[config.mk]
export PLATFORM = ihp-sg13g2
export DESIGN_NAME = spi_master_phy
export DESIGN_NICKNAME = d
export VERILOG_FILES = /design/src/rtl/spi_master_phy_pkg.sv /design/src/rtl/spi_master_phy_sck_gen.sv /design/src/rtl/spi_master_phy.sv
export SDC_FILE = /design/constraint.sdc
export NUM_CORES = 1
export LEC_CHECK = 0
export ABC_AREA = 1
export BUFFER_PORTS_ARGS = -buffer_cell sg13g2_buf_2
export CAP_MARGIN = 15
export CORE_MARGIN = 30
export CORE_UTILIZATION = 30
export CTS_CLUSTER_SIZE = 5
export DETAILED_ROUTE_END_ITERATION = 8
export SYNTH_ARGS = -nofsm -noshare
export SYNTH_HDL_FRONTEND = slang
export SYNTH_HIERARCHICAL = 1
export SYNTH_SLANG_ARGS = --single-unit
[constraint.sdc]
create_clock -name clk -period 2.1 [get_ports clk]
set_clock_uncertainty 0.15 [all_clocks]
set_input_delay 0.525 -clock clk [delete_from_list [all_inputs] [get_ports clk]]
set_output_delay 0.525 -clock clk [all_outputs]
set_load 0.03 [all_outputs]
[src/rtl/spi_master_phy_pkg.sv]
// Shared definitions for the SPI master/slave link: frame layout, op codes,
// FSM state encoding and a frame packing helper.
package spi_defs;

  localparam logic OP_WRITE = 1'b0;
  localparam logic OP_READ  = 1'b1;

  localparam int SPI_ADDR_W     = 7;
  localparam int SPI_DATA_W     = 8;
  localparam int SPI_FRAME_BITS = 16;

  typedef enum logic [2:0] {
    ST_IDLE  = 3'd0,
    ST_SETUP = 3'd1,
    ST_SHIFT = 3'd2,
    ST_HOLD  = 3'd3,
    ST_GAP   = 3'd4
  } spi_state_e;

  // Frame is {op, addr, data}; the data byte is zeroed on reads.
  function automatic logic [SPI_FRAME_BITS-1:0] spi_pack_frame(
    input logic                  rd,
    input logic [SPI_ADDR_W-1:0] addr,
    input logic [SPI_DATA_W-1:0] wdata
  );
    logic [SPI_DATA_W-1:0] data;
    data = (rd == OP_READ) ? '0 : wdata;
    return {rd, addr, data};
  endfunction

endpackage

[src/rtl/spi_master_phy_sck_gen.sv]
// SCK generator: divides clk into CLK_DIV-cycle low/high half-periods while
// enabled, and flags the last clk of each high phase.
module spi_sck_gen #(
  parameter int unsigned CLK_DIV = 4
) (
  input  logic clk,
  input  logic reset_n,
  input  logic en,
  output logic sck,
  output logic fall_stb,
  output logic rise_end_stb
);

  logic [7:0] div_cnt;
  logic       div_last;

  assign div_last = (div_cnt == 8'(CLK_DIV - 1));

  // Half-period counter and sck register; parked low with a cleared count
  // whenever disabled so each frame starts on a full low phase.
  always_ff @(posedge clk or negedge reset_n) begin
    if (!reset_n) begin
      div_cnt <= '0;
      sck     <= 1'b0;
    end else if (!en) begin
      div_cnt <= '0;
      sck     <= 1'b0;
    end else if (div_last) begin
      div_cnt <= '0;
      sck     <= ~sck;
    end else begin
      div_cnt <= div_cnt + 8'd1;
    end
  end

  // The last high clk is also the clk on whose edge sck falls, so the two
  // strobes coincide: one is used for sampling, the other for advancing mosi.
  assign rise_end_stb = en & sck & div_last;
  assign fall_stb     = en & sck & div_last;

endmodule

[src/rtl/spi_master_phy.sv]
// SPI master PHY: turns one register-access command into a 16-bit
// {op, addr[6:0], data[7:0]} frame on csn/sck/mosi and captures the read byte
// from miso. All pin outputs are registered.
module spi_master_phy
  import spi_defs::*;
#(
  parameter int unsigned CLK_DIV  = 4,
  parameter int unsigned CS_SETUP = 2,
  parameter int unsigned CS_HOLD  = 2,
  parameter int unsigned CS_IDLE  = 4
) (
  input  logic                  clk,
  input  logic                  reset_n,
  input  logic                  cmd_valid,
  output logic                  cmd_ready,
  input  logic                  cmd_rd,
  input  logic [SPI_ADDR_W-1:0] cmd_addr,
  input  logic [SPI_DATA_W-1:0] cmd_wdata,
  output logic                  rsp_valid,
  output logic [SPI_DATA_W-1:0] rsp_rdata,
  output logic                  busy,
  output logic                  spi_csn,
  output logic                  spi_sck,
  output logic                  spi_mosi,
  input  logic                  spi_miso
);

  spi_state_e                  state_q, state_d;
  logic [15:0]                 tmr_q;
  logic                        tmr_last;
  logic [SPI_FRAME_BITS-1:0]   shreg_q;
  logic [3:0]                  bit_cnt_q;
  logic [SPI_DATA_W-1:0]       rdata_q;
  logic                        accept;
  logic                        enter_gap;
  logic                        sck_en;
  logic                        fall_stb;
  logic                        rise_end_stb;

  assign accept    = cmd_valid & cmd_ready;
  assign sck_en    = (state_q == ST_SHIFT);
  assign enter_gap = (state_d == ST_GAP) && (state_q != ST_GAP);

  spi_sck_gen #(
    .CLK_DIV (CLK_DIV)
  ) u_sck_gen (
    .clk          (clk),
    .reset_n      (reset_n),
    .en           (sck_en),
    .sck          (spi_sck),
    .fall_stb     (fall_stb),
    .rise_end_stb (rise_end_stb)
  );

  // Terminal count of the timed states (setup, hold, inter-frame gap).
  always_comb begin
    tmr_last = 1'b0;
    case (state_q)
      ST_SETUP: tmr_last = (tmr_q == 16'(CS_SETUP - 1));
      ST_HOLD:  tmr_last = (tmr_q == 16'(CS_HOLD - 1));
      ST_GAP:   tmr_last = (tmr_q == 16'(CS_IDLE - 1));
      default:  tmr_last = 1'b0;
    endcase
  end

  // Next-state logic; bit 15's falling edge leads to HOLD, never back to bit 0.
  always_comb begin
    state_d = state_q;
    case (state_q)
      ST_IDLE:  if (accept) state_d = ST_SETUP;
      ST_SETUP: if (tmr_last) state_d = ST_SHIFT;
      ST_SHIFT: if (fall_stb && (bit_cnt_q == 4'd15)) state_d = ST_HOLD;
      ST_HOLD:  if (tmr_last) state_d = ST_GAP;
      ST_GAP:   if (tmr_last) state_d = ST_IDLE;
      default:  state_d = ST_IDLE;
    endcase
  end

  // State register.
  always_ff @(posedge clk or negedge reset_n) begin
    if (!reset_n) begin
      state_q <= ST_IDLE;
    end else begin
      state_q <= state_d;
    end
  end

  // State timer: restarts on every state change, idles at zero otherwise.
  always_ff @(posedge clk or negedge reset_n) begin
    if (!reset_n) begin
      tmr_q <= '0;
    end else if ((state_d != state_q) || (state_q == ST_IDLE) || (state_q == ST_SHIFT)) begin
      tmr_q <= '0;
    end else begin
      tmr_q <= tmr_q + 16'd1;
    end
  end

  // Shift register, bit counter and mosi: load on accept, advance on sck fall.
  always_ff @(posedge clk or negedge reset_n) begin
    if (!reset_n) begin
      shreg_q   <= '0;
      bit_cnt_q <= '0;
      spi_mosi  <= 1'b0;
    end else begin
      if (accept) begin
        shreg_q   <= spi_pack_frame(cmd_rd, cmd_addr, cmd_wdata);
        bit_cnt_q <= '0;
        spi_mosi  <= cmd_rd;
      end else if (sck_en && fall_stb && (bit_cnt_q != 4'd15)) begin
        shreg_q   <= {shreg_q[SPI_FRAME_BITS-2:0], 1'b0};
        bit_cnt_q <= bit_cnt_q + 4'd1;
        spi_mosi  <= shreg_q[SPI_FRAME_BITS-2];
      end
      if (enter_gap) begin
        spi_mosi <= 1'b0;
      end
    end
  end

  // Read capture: miso sampled at the end of each data-phase high phase.
  always_ff @(posedge clk or negedge reset_n) begin
    if (!reset_n) begin
      rdata_q <= '0;
    end else if (accept) begin
      rdata_q <= '0;
    end else if (sck_en && rise_end_stb && bit_cnt_q[3]) begin
      rdata_q <= {rdata_q[SPI_DATA_W-2:0], spi_miso};
    end
  end

  // Registered handshake, response and chip-select outputs.
  always_ff @(posedge clk or negedge reset_n) begin
    if (!reset_n) begin
      cmd_ready <= 1'b0;
      busy      <= 1'b0;
      spi_csn   <= 1'b1;
      rsp_valid <= 1'b0;
      rsp_rdata <= '0;
    end else begin
      cmd_ready <= (state_d == ST_IDLE);
      busy      <= (state_d != ST_IDLE);
      spi_csn   <= !((state_d == ST_SETUP) || (state_d == ST_SHIFT) || (state_d == ST_HOLD));
      rsp_valid <= enter_gap;
      if (enter_gap) begin
        rsp_rdata <= rdata_q;
      end
    end
  end

endmodule

* Word-level counts from Yosys, hierarchy flattened
Index checks and enable logic that the tools add are counted. W data, S select, Z words.
Word-level totals: register bits 68, input port bits 20, output and inout port bits 14, word-level logic and storage cells 75
Cells by class: add/subtract/negate cells 3, eq/ne operators 16, multiplexer cells 22, bitwise logic cells 4, reductions and logical operators 17
Operator list (number):
- $mux W8 | 5
- $mux W15 | 2
- $add A16 B1 Y16 const B | 1
- $eq A16 B1 Y1 const B | 1
- $eq A16 B2 Y1 const B | 1
- $mux W16 | 1
- $mux W3 | 5
- $pmux W3 S5 | 1
- $eq A3 B2 Y1 const B | 4
- $add A8 B1 Y8 const B | 1
- $eq A8 B2 Y1 const B | 1
- $mux W4 | 2
- $eq A3 B1 Y1 const B | 2
- $eq A3 B3 Y1 const B | 2
- $logic_not A3 Y1 | 2
- $reduce_bool A3 Y1 | 2
- $logic_and A1 B1 Y1 | 5
- $mux W1 | 5
- $add A4 B1 Y4 const B | 1
- $eq A4 B4 Y1 const B | 1
- $logic_or A1 B1 Y1 | 4
- $ne A4 B4 Y1 const B | 1
- $reduce_bool A2 Y1 | 2
- $and A1 B1 Y1 | 3
- 7 further kinds | 7

* Longest topological paths before layout
Gate-level depths: netlist of the first run.
depth after elaboration 10, mapped depth 12, gate-level depth less buffers 11

* By module
The synthesis of the first run kept the hierarchy.
Modules (own cells, without submodules):
- spi_master_phy | times used 1, cells each 285, area each 4722.4 um^2, seq. area each 2890.3 um^2
- spi_sck_gen | times used 1, cells each 48, area each 765.7 um^2, seq. area each 440.9 um^2

* Worst setup path after synthesis of the first run
OpenSTA, ideal clock, no wires.
path type input to register, start point input port cmd_valid, end point register shreg_q[3], setup time 0.129 ns, arrival time 1.344 ns, required time 1.821 ns, setup slack 0.477 ns, stages 7, buffers on the path 2, cells stage by stage nand2_1 > buf_1 > inv_1 > nor2_1 > buf_1 > nand2_1 > o21ai_1
Between the ends: word-level cells in the longest chain between the ends 2, elaborated cells on any way between the ends 3, classes of those cells 1 x mux; 1 x bitwise; 1 x reduce/logical
Ends and longest elaborated chain:
- start: declaration | RTL line spi_master_phy.sv:14 | input logic cmd_valid,
- $and A1 B1 Y1 * | RTL line spi_master_phy.sv:40 | assign accept = cmd_valid & cmd_ready;
- $mux W15 or $reduce_bool A2 Y1 (tied branches)
- end signal: assignment | RTL line spi_master_phy.sv:107 | shreg_q <= spi_pack_frame(cmd_rd, cmd_addr, cmd_wdata);
- end signal: assignment | RTL line spi_master_phy.sv:111 | shreg_q <= {shreg_q[SPI_FRAME_BITS-2:0], 1'b0};
- end: declaration | RTL line spi_master_phy.sv:31 | logic [SPI_FRAME_BITS-1:0] shreg_q;
Mark *: on every way between the ends. The rest lies on a longest branch, timed or not. A chain may end at the register's enable or synchronous reset.

* Worst setup path in the final report of the first run
start point register u_sck_gen.div_cnt[0], end point register shreg_q[4]
Between the ends: word-level cells in the longest chain between the ends 5
Ends and longest elaborated chain:
- start: declaration | RTL line spi_master_phy_sck_gen.sv:14 | logic [7:0] div_cnt;
- start signal: assignment | RTL line spi_master_phy_sck_gen.sv:32 | div_cnt <= div_cnt + 8'd1;
- $eq A8 B2 Y1 | RTL line spi_master_phy_sck_gen.sv:17 | assign div_last = (div_cnt == 8'(CLK_DIV - 1));
- $and A1 B1 Y1 | RTL line spi_master_phy_sck_gen.sv:39 | assign fall_stb = en & sck & div_last;
- via fall_stb | RTL line spi_master_phy.sv:37 | logic fall_stb;
- $logic_and A1 B1 Y1 (2 in series) | RTL line spi_master_phy.sv:110 | end else if (sck_en && fall_stb && (bit_cnt_q != 4'd15)) begin
- $reduce_bool A2 Y1 (no line)
The timed path passes the listed nets, and every way through them passes these cells.

==> results.py, run 1 <==
metrics = {
    "worst_setup_path": {
        "critical_path.max_stage_delay_ns": 0.21,
        "critPathMaxFanout": 7,
        "r2r_start": "u_sck_gen/div_cnt[0]$_DFF_PN0_",
        "endpoint_kind": "register",
        "cpMostUsedCell": "nand2_1",
        "worstPathRequired_ns": 2.15,
        "reg2reg_to": "shreg_q[4]$_DFFE_PN0P_",
        "cp.arrival_ns": 1.76,
        "start_kind": "register",
        "cp-endpoint": "shreg_q[4]$_DFFE_PN0P_",
        "critPathSlowestCell": "dfrbpq_1",
        "crit_chain": "nand2_1 -> nor3_1 -> nor2b_1 -> and3_1 -> nand2_1 -> inv_1 -> nand2_1 -> inv_1 -> nor2_1 -> buf_1 -> o21ai_1",
        "startpoint": "u_sck_gen/div_cnt[0]$_DFF_PN0_",
        "reg2reg_depth": 11,
        "cp_top_family": "simple AND/OR/NAND/NOR gates",
        "crit_cells": 11,
        "r2r_slack_ns": 0.39,
        "crit_buf_inv": 3,
        "crit_type": "reg2reg",
    },
    "sta": {
        "worst_pin_slew_ns": 0.3300,
        "setup_viol": 0,
        "maxSlewViolCount": 0,
        "drv_fanout": 1,
        "hold_viol_final": 0,
        "setup-tns-final_ns": 0,
        "max_clock_freq_mhz": 585.7,
        "relSlewSlack": 0.8684,
        "period_share": 0.8130,
        "rsz0062_at_grt": "no",
        "period_needed_ns": 1.707,
    },
    "place": {
        "dp_hpwl_mm": 7.193,
        "io_buffer_count": 33,
        "place_congestion": 0.4727,
        "placed_area_um2": 5915,
    },
    "cts": {
        "clkSlewWorstSetupHoldPaths_ns": 0.03,
        "cts_hold_buf": 0,
        "cts_tree": "done",
        "cts_resized": 0,
        "cts_setup_buffers": 0,
        "cts.sinks": 68,
        "clkLatencyLatePin_ns": 0.33,
        "cts-root-buf": "buf_4",
        "cts_buffers": 17,
        "cts_max_level": 4,
        "cts.path.max_buffers": 2,
    },
    "drt": {
        "firstDrtPassIters": 4,
        "wl_per_cell_um": 22.39,
        "wl_metal2_mm": 5.642,
        "drc": 0,
        "antenna_left": 0,
        "drtIter0Drc": 108,
        "via_count": 2355,
        "wirelength_mm": 9.224,
        "routed-wl-metal3_mm": 3.491,
        "vias_per_cell": 5.716,
        "top_layer": "Metal4",
        "metal4_wirelength_um": 89,
    },
    "power": {
        "p_leak_nw": 741.4,
        "powerDensity_nw_per_um2": 566.6,
        "ir_drop_v": 0.009236,
    },
    "die": {
        "start_util": 0.3076,
        "fp.dieW_um": 195.3,
        "die_h_um": 195.3,
        "io_pins": 34,
        "dieArea_um2": 38130,
        "coreArea_um2": 17840,
        "tap_cells": 0,
        "row_count": 35,
    },
    "synth": {
        "postSynthCellCount": 333,
        "ys_seq_area_frac": 0.6070,
        "synth.top_cell.area_share": 0.6070,
        "ys_ff_latch": 68,
        "syn_avg_cell_area_um2": 16.48,
        "synth_area_leaders": "dfrbpq_1, nor2_1, inv_1, o21ai_1, nand2_1",
        "synthDistinctLibCells": 22,
        "syn_nets": 353,
        "synth_area_um2": 5489,
        "yosysTopAreaCell": "dfrbpq_1",
        "yosys_warnings": 4,
    },
    "layout": {
        "area_growth_pct": 16.10,
        "final_nets": 422,
        "fillers": 1153,
        "drive_above_1_share": 0.1481,
        "multiInputGateArea_um2": 1805,
        "n_antenna_cell": 0,
        "finalInstanceArea_um2": 6372,
        "regArea_um2": 3331,
    },
    "global_route": {
        "antenna_found_initial": 0,
        "grt_pass1_wl_mm": 14.99,
        "grt_pass1_vias": 2469,
        "grt_max_degree": 17,
        "grt_overflow": 0,
        "grtUsageTotal": 0.03410,
    },
    "outcome": {
        "status": "complete, but fails checks",
        "violations": "fanout limit",
    },
    "job": {
        "drv_cap": 0,
    },
    "min_path": {
        "hold_class": "reg2reg",
    },
}
final cells by class:
type	count	area share
clock inverters	12	0.01025
clock buffers	17	0.06150
multi-input cells	203	0.2833
repair buffers	58	0.07603
flip-flops and latches	68	0.5228
inverters	54	0.04613
worst min-delay path, cell delays in order, from the launching register on:
cell	delay, ns
dfrbpq_1	0.18
nand2_1	0.04
o21ai_1	0.04
sequential cells by signal (all words and copies together) (netlist names):
register and count:
u_sck_gen/div_cnt 8, rdata_q 8, spi_mosi 1, rsp_valid 1
rsp_rdata 8, tmr_q 16, busy 1, u_sck_gen/sck 1
state_q 3, spi_csn 1, cmd_ready 1, bit_cnt_q 4
shreg_q 15
placed cells by master (no fill, tap or decap), drive strengths merged, types with 2 or more instances in the layout:
master  instances
nand4           6
dfrbpq         68
nand3          16
a22oi          13
buf            75
nor2b           9
inv            66
nor2           44
a21oi           6
and2            2
nor4            3
o21ai          32
nor3           27
nand2          39
and3            2
synth_stat cells:
master / count
nand2b_1: 1
nor3_2: 4
and3_1: 2
a22oi_1: 13
nor4_1: 3
dfrbpq_1: 68
and2_1: 2
o21ai_1: 32
nor3_1: 23
nand4_1: 6
a221oi_1: 1
buf_1: 8
nor2b_2: 2
mux2_1: 1
a21oi_1: 6
inv_1: 54
nor2_1: 44
nand2_2: 3
nand2_1: 36
nor2b_1: 7
nand3_1: 16
xor2_1: 1
metal layers:
metal / up-vias / global-route usage
Metal1: 1298 / -
Metal2: 1035 / 0.09057
Metal3: 22 / 0.05029
Metal4: 0 / 0
Metal5: - / 0
where the power goes:
| group | internal (mW) | total (mW) | switching, mW |
|---|---|---|---|
| Sequential | 2.05 | 2.13 | 0.0709 |
| Combinational | 0.183 | 0.528 | 0.345 |
| Clock | 0.591 | 0.957 | 0.366 |
| Total | 2.83 | 3.61 | 0.781 |
worst min-delay path by stage:
stage,from,end,slack (ns),cells after the start
global route,rdata_q[2]$_DFFE_PN0P_,rdata_q[3]$_DFFE_PN0P_,0.16,2
finish,shreg_q[3]$_DFFE_PN0P_,shreg_q[3]$_DFFE_PN0P_,0.14,2
global placement,u_sck_gen/div_cnt[0]$_DFF_PN0_,u_sck_gen/div_cnt[0]$_DFF_PN0_,0.12,1
detailed placement,u_sck_gen/div_cnt[3]$_DFF_PN0_,u_sck_gen/div_cnt[3]$_DFF_PN0_,0.13,2
floorplan,u_sck_gen/div_cnt[0]$_DFF_PN0_,u_sck_gen/div_cnt[0]$_DFF_PN0_,0.11,1
CTS,u_sck_gen/div_cnt[3]$_DFF_PN0_,u_sck_gen/div_cnt[3]$_DFF_PN0_,0.14,2
stage by stage:
stage          utilization  setup slack [ns]  cells  power, mW  hold WS (ns)
2_1_floorplan            -            0.4774    333      2.486        0.1101
5_1_grt             0.3571            0.1897    412      3.765        0.1571
3_3_place_gp        0.3315            0.4050    383      2.657        0.1207
3_5_place_dp        0.3315            0.3453    383      2.677        0.1320
4_1_cts             0.3571            0.3882    412      3.635        0.1427
6_report            0.3571            0.3928    412      3.611        0.1417
cells by family after synthesis:
logic type	synth area share
XOR/XNOR	0.002645
AO/OA/AOI/OAI	0.09116
buffers and inverters	0.06414
flip-flops	0.6070
AND/OR/NAND/NOR	0.2318
multiplexers	0.003306
No activity file was read; power rests on OpenSTA's default activity.
==> inputs of run 2 (changes only) <==
==> constraint.sdc (replaced) <==
create_clock -name clk -period 1.6 [get_ports clk]
set_clock_uncertainty 0.15 [all_clocks]
set_input_delay 0.4 -clock clk [delete_from_list [all_inputs] [get_ports clk]]
set_output_delay 0.4 -clock clk [all_outputs]
set_load 0.03 [all_outputs]
==> run 2 against run 1 <==
Compared with the run above:
- the run still ends with fanout limit unresolved
- combinational power is 59% higher
- total power increased by 35%
- global-route usage is essentially flat
- highest routed layer unchanged
==> results.py, run 2 (synthesis results as in run 1) <==
metrics = {
    "place": {
        "place_congestion": 0.4729,
        "placed_area_um2": 6033,
        "io_buffer_count": 33,
        "dp_hpwl_mm": 7.254,
    },
    "cts": {
        "cts-root-buf": "buf_4",
        "cts_hold_buf": 0,
        "clkSlewWorstSetupHoldPaths_ns": 0.03,
        "clkLatencyLatePin_ns": 0.32,
        "cts_buffers": 17,
        "cts_max_level": 4,
        "cts.sinks": 68,
        "cts_tree": "done",
        "cts.path.max_buffers": 2,
    },
    "layout": {
        "final_cell_mix": "dfrbpq_1, inv_1, buf_2, nor2_1, nand2_1",
        "max_flop_register": "tmr_q",
        "n_antenna_cell": 0,
        "drive_above_1_share": 0.2168,
        "largest_reg_flops": 16,
        "finalInstanceArea_um2": 6650,
        "fin_util": 0.3726,
        "area_growth_pct": 21.16,
        "layout_commonest_cell": "dfrbpq_1",
        "reg_top3": "tmr_q: 16 flops, shreg_q: 15 flops",
        "final_nets": 439,
    },
    "worst_setup_path": {
        "crit_type": "reg2reg",
        "cp.arrival_ns": 1.60,
        "r2r_start": "tmr_q[0]$_DFF_PN0_",
        "worstPathRequired_ns": 1.66,
        "cp_top_family": "simple AND/OR/NAND/NOR gates",
        "crit_buf_inv": 1,
        "endpoint_kind": "register",
        "reg2reg_depth": 10,
        "start_kind": "register",
        "r2r_slack_ns": 0.05,
        "crit_chain": "buf_8 -> nand2_2 -> nor3_2 -> nand4_1 -> nor3_2 -> nand4_1 -> nor3_2 -> nand2_2 -> nand2_2 -> nor2b_2",
        "reg2reg_to": "tmr_q[15]$_DFF_PN0_",
        "critPathSlowestCell": "dfrbpq_2",
        "critPathMaxFanout": 4,
        "critical_path.max_stage_delay_ns": 0.20,
    },
    "min_path": {
        "min_to": "rdata_q[0]$_DFFE_PN0P_",
        "whs_path_depth": 3,
        "hold_class": "in2reg",
        "min_from": "spi_miso",
    },
    "sta": {
        "hold_viol_final": 0,
        "relSlewSlack": 0.9199,
        "setup_viol": 0,
        "period_share": 0.9673,
        "maxSlewViolCount": 0,
        "setup-tns-final_ns": 0,
        "rsz0062_at_grt": "yes",
        "worst_pin_slew_ns": 0.2009,
        "max_clock_freq_mhz": 646.1,
        "period_needed_ns": 1.548,
        "timing.hold.ws_ns": 0.1094,
        "drv_fanout": 1,
    },
    "drt": {
        "via_count": 2403,
        "wl_per_cell_um": 22.15,
        "drtIter0Drc": 102,
        "vias_per_cell": 5.601,
        "firstDrtPassIters": 4,
        "wl_metal2_mm": 5.754,
        "metal4_wirelength_um": 100,
        "wirelength_mm": 9.503,
        "antenna_left": 0,
        "routed-wl-metal3_mm": 3.648,
        "top_layer": "Metal4",
        "drc": 0,
    },
    "global_route": {
        "grt_pass1_vias": 2514,
        "grt_max_degree": 17,
        "antenna_found_initial": 0,
        "grt_pass1_wl_mm": 15.27,
        "grt_overflow": 0,
        "grtUsageTotal": 0.03458,
    },
    "die": {
        "tap_cells": 0,
        "row_count": 35,
        "dieArea_um2": 38130,
        "die_h_um": 195.3,
        "fp.dieW_um": 195.3,
        "io_pins": 34,
        "coreArea_um2": 17840,
        "start_util": 0.3076,
    },
    "outcome": {
        "violations": "fanout limit",
        "status": "complete, but fails checks",
    },
    "power": {
        "finalPower_mw": 4.882,
        "powerDensity_nw_per_um2": 734.2,
        "ir_drop_v": 0.01034,
        "p_leak_nw": 727.7,
    },
    "job": {
        "drv_cap": 0,
    },
}
## run 2: cell types whose count changed in the layout (fill, tap and decap cells not counted), moves of 3 or more
cell,change
buf_8,+3
inv_1,-3
dfrbpq_1,-3
nand2_2,+3
dfrbpq_2,+3
buf_4,+3
inv_2,+3
buf_2,+8
nand2_1,-3
buf_1,+3
nor2_1,-5
nor2_2,+5
## run 2: metrics by stage
stage                     cells  worst slack (ns)
final                       429           0.05232
after global routing        429          -0.03573
after CTS                   423          0.009060
after detailed placement    394         -0.004742
after global placement      394           0.07428
after floorplan             333           0.02298
## run 2: how the worst max path moves through the flow
| stage | start | to | slack (ns) | depth (start not counted) |
|---|---|---|---|---|
| after floorplan | state_q[1]$_DFF_PN0_ | shreg_q[1]$_DFFE_PN0P_ | 0.02 | 10 |
| final | tmr_q[0]$_DFF_PN0_ | tmr_q[15]$_DFF_PN0_ | 0.05 | 10 |
| after global routing | tmr_q[0]$_DFF_PN0_ | tmr_q[15]$_DFF_PN0_ | -0.04 | 10 |
| after detailed placement | u_sck_gen/div_cnt[0]$_DFF_PN0_ | shreg_q[12]$_DFFE_PN0P_ | -0.005 | 11 |
| after global placement | tmr_q[15]$_DFF_PN0_ | rsp_rdata[1]$_DFFE_PN0P_ | 0.07 | 10 |
| after CTS | u_sck_gen/div_cnt[0]$_DFF_PN0_ | shreg_q[12]$_DFFE_PN0P_ | 0.009 | 11 |
## run 2: area by class of cell
type,count,area (um^2)
fillers,1147,11190
clock buffers,17,391.9
repair buffers,75,693.1
inverters,54,299.4
flip-flops and latches,68,3337
clock inverters,12,65.32
multi-input cells,203,1863
## run 2: report_power, final
part,switching (mW),internal (mW),total (mW)
sequential,0.0961,2.70,2.80
combinational,0.496,0.345,0.841
clock,0.471,0.774,1.25
## run 2: worst reg2reg max path, stage delays in order (launching register included)
cell and delay, ns:
dfrbpq_2 0.20, buf_8 0.08, nand2_2 0.06, nor3_2 0.09, nand4_1 0.17, nor3_2 0.13, nand4_1 0.16, nor3_2 0.19
nand2_2 0.09, nand2_2 0.03, nor2b_2 0.09
## run 2: repair_timing
| item | CTS | global route |
|---|---|---|
| setup endpoints to repair | 10 | 48 |
| endpoints found under the hold margin | 0 | 0 |
| gates resized for setup | 3 | 22 |
| setup buffers | 0 | 6 |
| pin swaps | 0 | 10 |
## run 2: per-layer routing
| layer | vias to the layer above | global-route usage |
|---|---|---|
| Metal1 | 1331 | - |
| Metal2 | 1049 | 0.09148 |
| Metal5 | - | 0 |
| Metal3 | 23 | 0.05128 |
| Metal4 | 0 | 0 |
==> inputs of run 3 (changes only) <==
--- a/config.mk
+++ b/config.mk
@@ -12,7 +12,7 @@
 export CORE_UTILIZATION = 30
 export CTS_CLUSTER_SIZE = 5
 export DETAILED_ROUTE_END_ITERATION = 8
+export GPL_TIMING_DRIVEN = 0
 export SYNTH_ARGS = -nofsm -noshare
 export SYNTH_HDL_FRONTEND = slang
-export SYNTH_HIERARCHICAL = 1
 export SYNTH_SLANG_ARGS = --single-unit
==> run 3 against run 2 <==
Compared with the run above:
- the flow still finishes with violations (fanout limit)
- synthesized cell count decreased by 5.4%
- hold slack worse by 0.021 ns
- sequential share of layout area shrank 0.37 points
- final area up 0.79%
- setup slack improved by 0.069 ns
- non-clock buffer count is 13 higher
- largest cell class unchanged
- largest power group unchanged
==> results.py, run 3 <==
metrics = {
    "worst_setup_path": {
        "cp.arrival_ns": 1.54,
        "crit_type": "reg2reg",
        "start_kind": "register",
        "worstPathRequired_ns": 1.66,
        "critPathMaxFanout": 4,
        "endpoint_kind": "register",
    },
    "layout": {
        "max_flop_register": "tmr_q",
        "finalInstanceArea_um2": 6702,
        "fillers": 1108,
        "area_growth_pct": 22.93,
        "multiInputGateArea_um2": 1900,
        "reg_top3": "tmr_q: 16 flops, shreg_q: 15 flops",
        "final_cell_mix": "dfrbpq_1, inv_1, buf_1, buf_2",
        "final_nets": 436,
        "largest_reg_flops": 16,
        "regArea_um2": 3339,
        "layout_commonest_cell": "dfrbpq_1",
        "fin_util": 0.3769,
        "drive_above_1_share": 0.2230,
        "n_antenna_cell": 0,
    },
    "place": {
        "io_buffer_count": 33,
        "placed_area_um2": 5911,
        "place_congestion": 0.4940,
        "dp_hpwl_mm": 7.130,
        "place_ws_ns": -0.2874,
    },
    "die": {
        "io_pins": 34,
        "die_h_um": 194.8,
        "coreArea_um2": 17780,
        "dieArea_um2": 37950,
        "tap_cells": 0,
        "start_util": 0.3066,
        "row_count": 35,
        "fp.dieW_um": 194.8,
    },
    "global_route": {
        "grt_max_degree": 17,
        "antenna_found_initial": 0,
        "grt_overflow": 0,
        "grtUsageTotal": 0.03618,
        "grt_pass1_vias": 2493,
        "grt_pass1_wl_mm": 15.75,
    },
    "job": {
        "drv_cap": 0,
    },
    "power": {
        "seqPwrFrac": 0.577,
        "internal_power_mw": 3.792,
        "netSwitchingFraction": 0.2190,
        "finalPower_mw": 4.856,
        "powerDensity_nw_per_um2": 724.6,
        "ir_drop_v": 0.007048,
        "p_switching_mw": 1.063,
        "clockPowerShare": 0.257,
        "p_leak_nw": 727.2,
        "power_frac_comb": 0.165,
    },
    "synth": {
        "ys_ff_latch": 68,
        "synth.top_cell.area_share": 0.6110,
        "syn_avg_cell_area_um2": 17.31,
        "synthDistinctLibCells": 27,
        "postSynthCellCount": 315,
        "synthFlopType": "dfrbpq_1",
        "synth_area_um2": 5452,
        "ys_seq_area_frac": 0.6110,
        "netlist_top_cells_count": "dfrbpq_1, inv_1, nand2_1, nor2_1, nor3_1",
        "yosysTopAreaCell": "dfrbpq_1",
        "yosys_warnings": 1,
        "synth_most_common_cell": "dfrbpq_1",
        "syn_nets": 335,
        "synth_area_leaders": "dfrbpq_1, nand2_1, nor2_1, inv_1, nor3_1",
    },
    "sta": {
        "maxSlewViolCount": 0,
        "period_share": 0.9243,
        "period_needed_ns": 1.479,
        "worst_pin_slew_ns": 0.3276,
        "timing.hold.ws_ns": 0.08838,
        "setup_viol": 0,
        "relSlewSlack": 0.8693,
        "max_clock_freq_mhz": 676.2,
        "hold_viol_final": 0,
        "drv_fanout": 1,
        "fin_ws_ns": 0.1212,
    },
    "cts": {
        "cts.path.max_buffers": 2,
        "clkLatencyLatePin_ns": 0.33,
        "cts_hold_buf": 0,
        "cts_buffers": 17,
        "cts.sinks": 68,
        "cts-root-buf": "buf_4",
        "clkSlewWorstSetupHoldPaths_ns": 0.03,
        "cts_tree": "done",
        "cts_max_level": 4,
    },
    "drt": {
        "antenna_left": 0,
        "drc": 0,
        "via_count": 2406,
        "drtIter0Drc": 88,
        "wl_per_cell_um": 23.33,
        "wirelength_mm": 9.939,
        "vias_per_cell": 5.648,
        "firstDrtPassIters": 4,
    },
    "min_path": {
        "hold_class": "in2reg",
    },
    "outcome": {
        "status": "complete, but fails checks",
        "violations": "fanout limit",
    },
}
[run 3: critical path, stage by stage, from the launching register on]
cell	delay, ns
dfrbpq_2	0.20
nand2_2	0.07
nor3_2	0.10
nand4_1	0.15
nor3_2	0.12
nand4_1	0.18
nor3_2	0.16
nand2_2	0.09
nand2b_2	0.03
nor2b_2	0.09
[run 3: logic make-up (layout without fill, tap and decap cells)]
family,count (synthesis),after routing,share of synthesized area
AO/OA/AOI/OAI,40,40,0.07180
XOR/XNOR,1,1,0.002662
buffers and inverters,49,160,0.05292
flip-flops,68,68,0.6110
multiplexers,9,9,0.02995
AND/OR/NAND/NOR,148,148,0.2316
[run 3: final timing paths]
check	start	endpoint	slack, ns	depth (start not counted)
min in group asynchronous	reset_n	rsp_rdata[1]$_DFFE_PN0P_	0.44	3
max reg2reg	tmr_q[0]$_DFF_PN0_	tmr_q[15]$_DFF_PN0_	0.12	9
min reg2reg	u_sck_gen.div_cnt[0]$_DFF_PN0_	u_sck_gen.div_cnt[0]$_DFF_PN0_	0.13	1
max	tmr_q[0]$_DFF_PN0_	tmr_q[15]$_DFF_PN0_	0.12	9
max in group asynchronous	reset_n	shreg_q[14]$_DFFE_PN0P_	0.46	4
min	cmd_wdata[0]	shreg_q[0]$_DFFE_PN0P_	0.09	3
[run 3: layout make-up]
class	instances	share of cell area
timing repair buffer	83	0.1053
multi-input combinational	198	0.2834
buffer	5	0.008121
sequential	68	0.4981
inverter	43	0.03682
clock buffer	17	0.05847
clock inverter	12	0.009746
[run 3: repair_timing]
action | 4_1_cts | 5_1_grt
gates resized for setup | 9 | 31
pin swaps | 8 | 15
setup buffers | 23 | 11
endpoints found under the hold margin | 0 | 0
endpoints found under the setup margin | 39 | 44
[run 3: stage by stage]
step                      cells  setup TNS [ns]
final                       426               0
after global routing        426        -0.01857
after CTS                   422               0
after detailed placement    370          -4.867
after global placement      348          -3.301
after floorplan             315               0
[run 3: power by group through the flow]
stage | logic [mW] | clock network [mW] | registers, mW
finish | 0.803 | 1.25 | 2.80
global route | 0.902 | 1.34 | 2.82
CTS | 0.756 | 1.27 | 2.80
detailed placement | 0.736 | 0 | 2.82
global placement | 0.690 | 0 | 2.82
floorplan | 0.443 | 0 | 2.84
[run 3: routing by layer]
metal	GRT usage	routed length [um]	vias up
Metal4	0	87	0
Metal1	-	-	1310
Metal3	0.05953	4401	19
Metal5	0	0	-
Metal2	0.08820	5450	1077
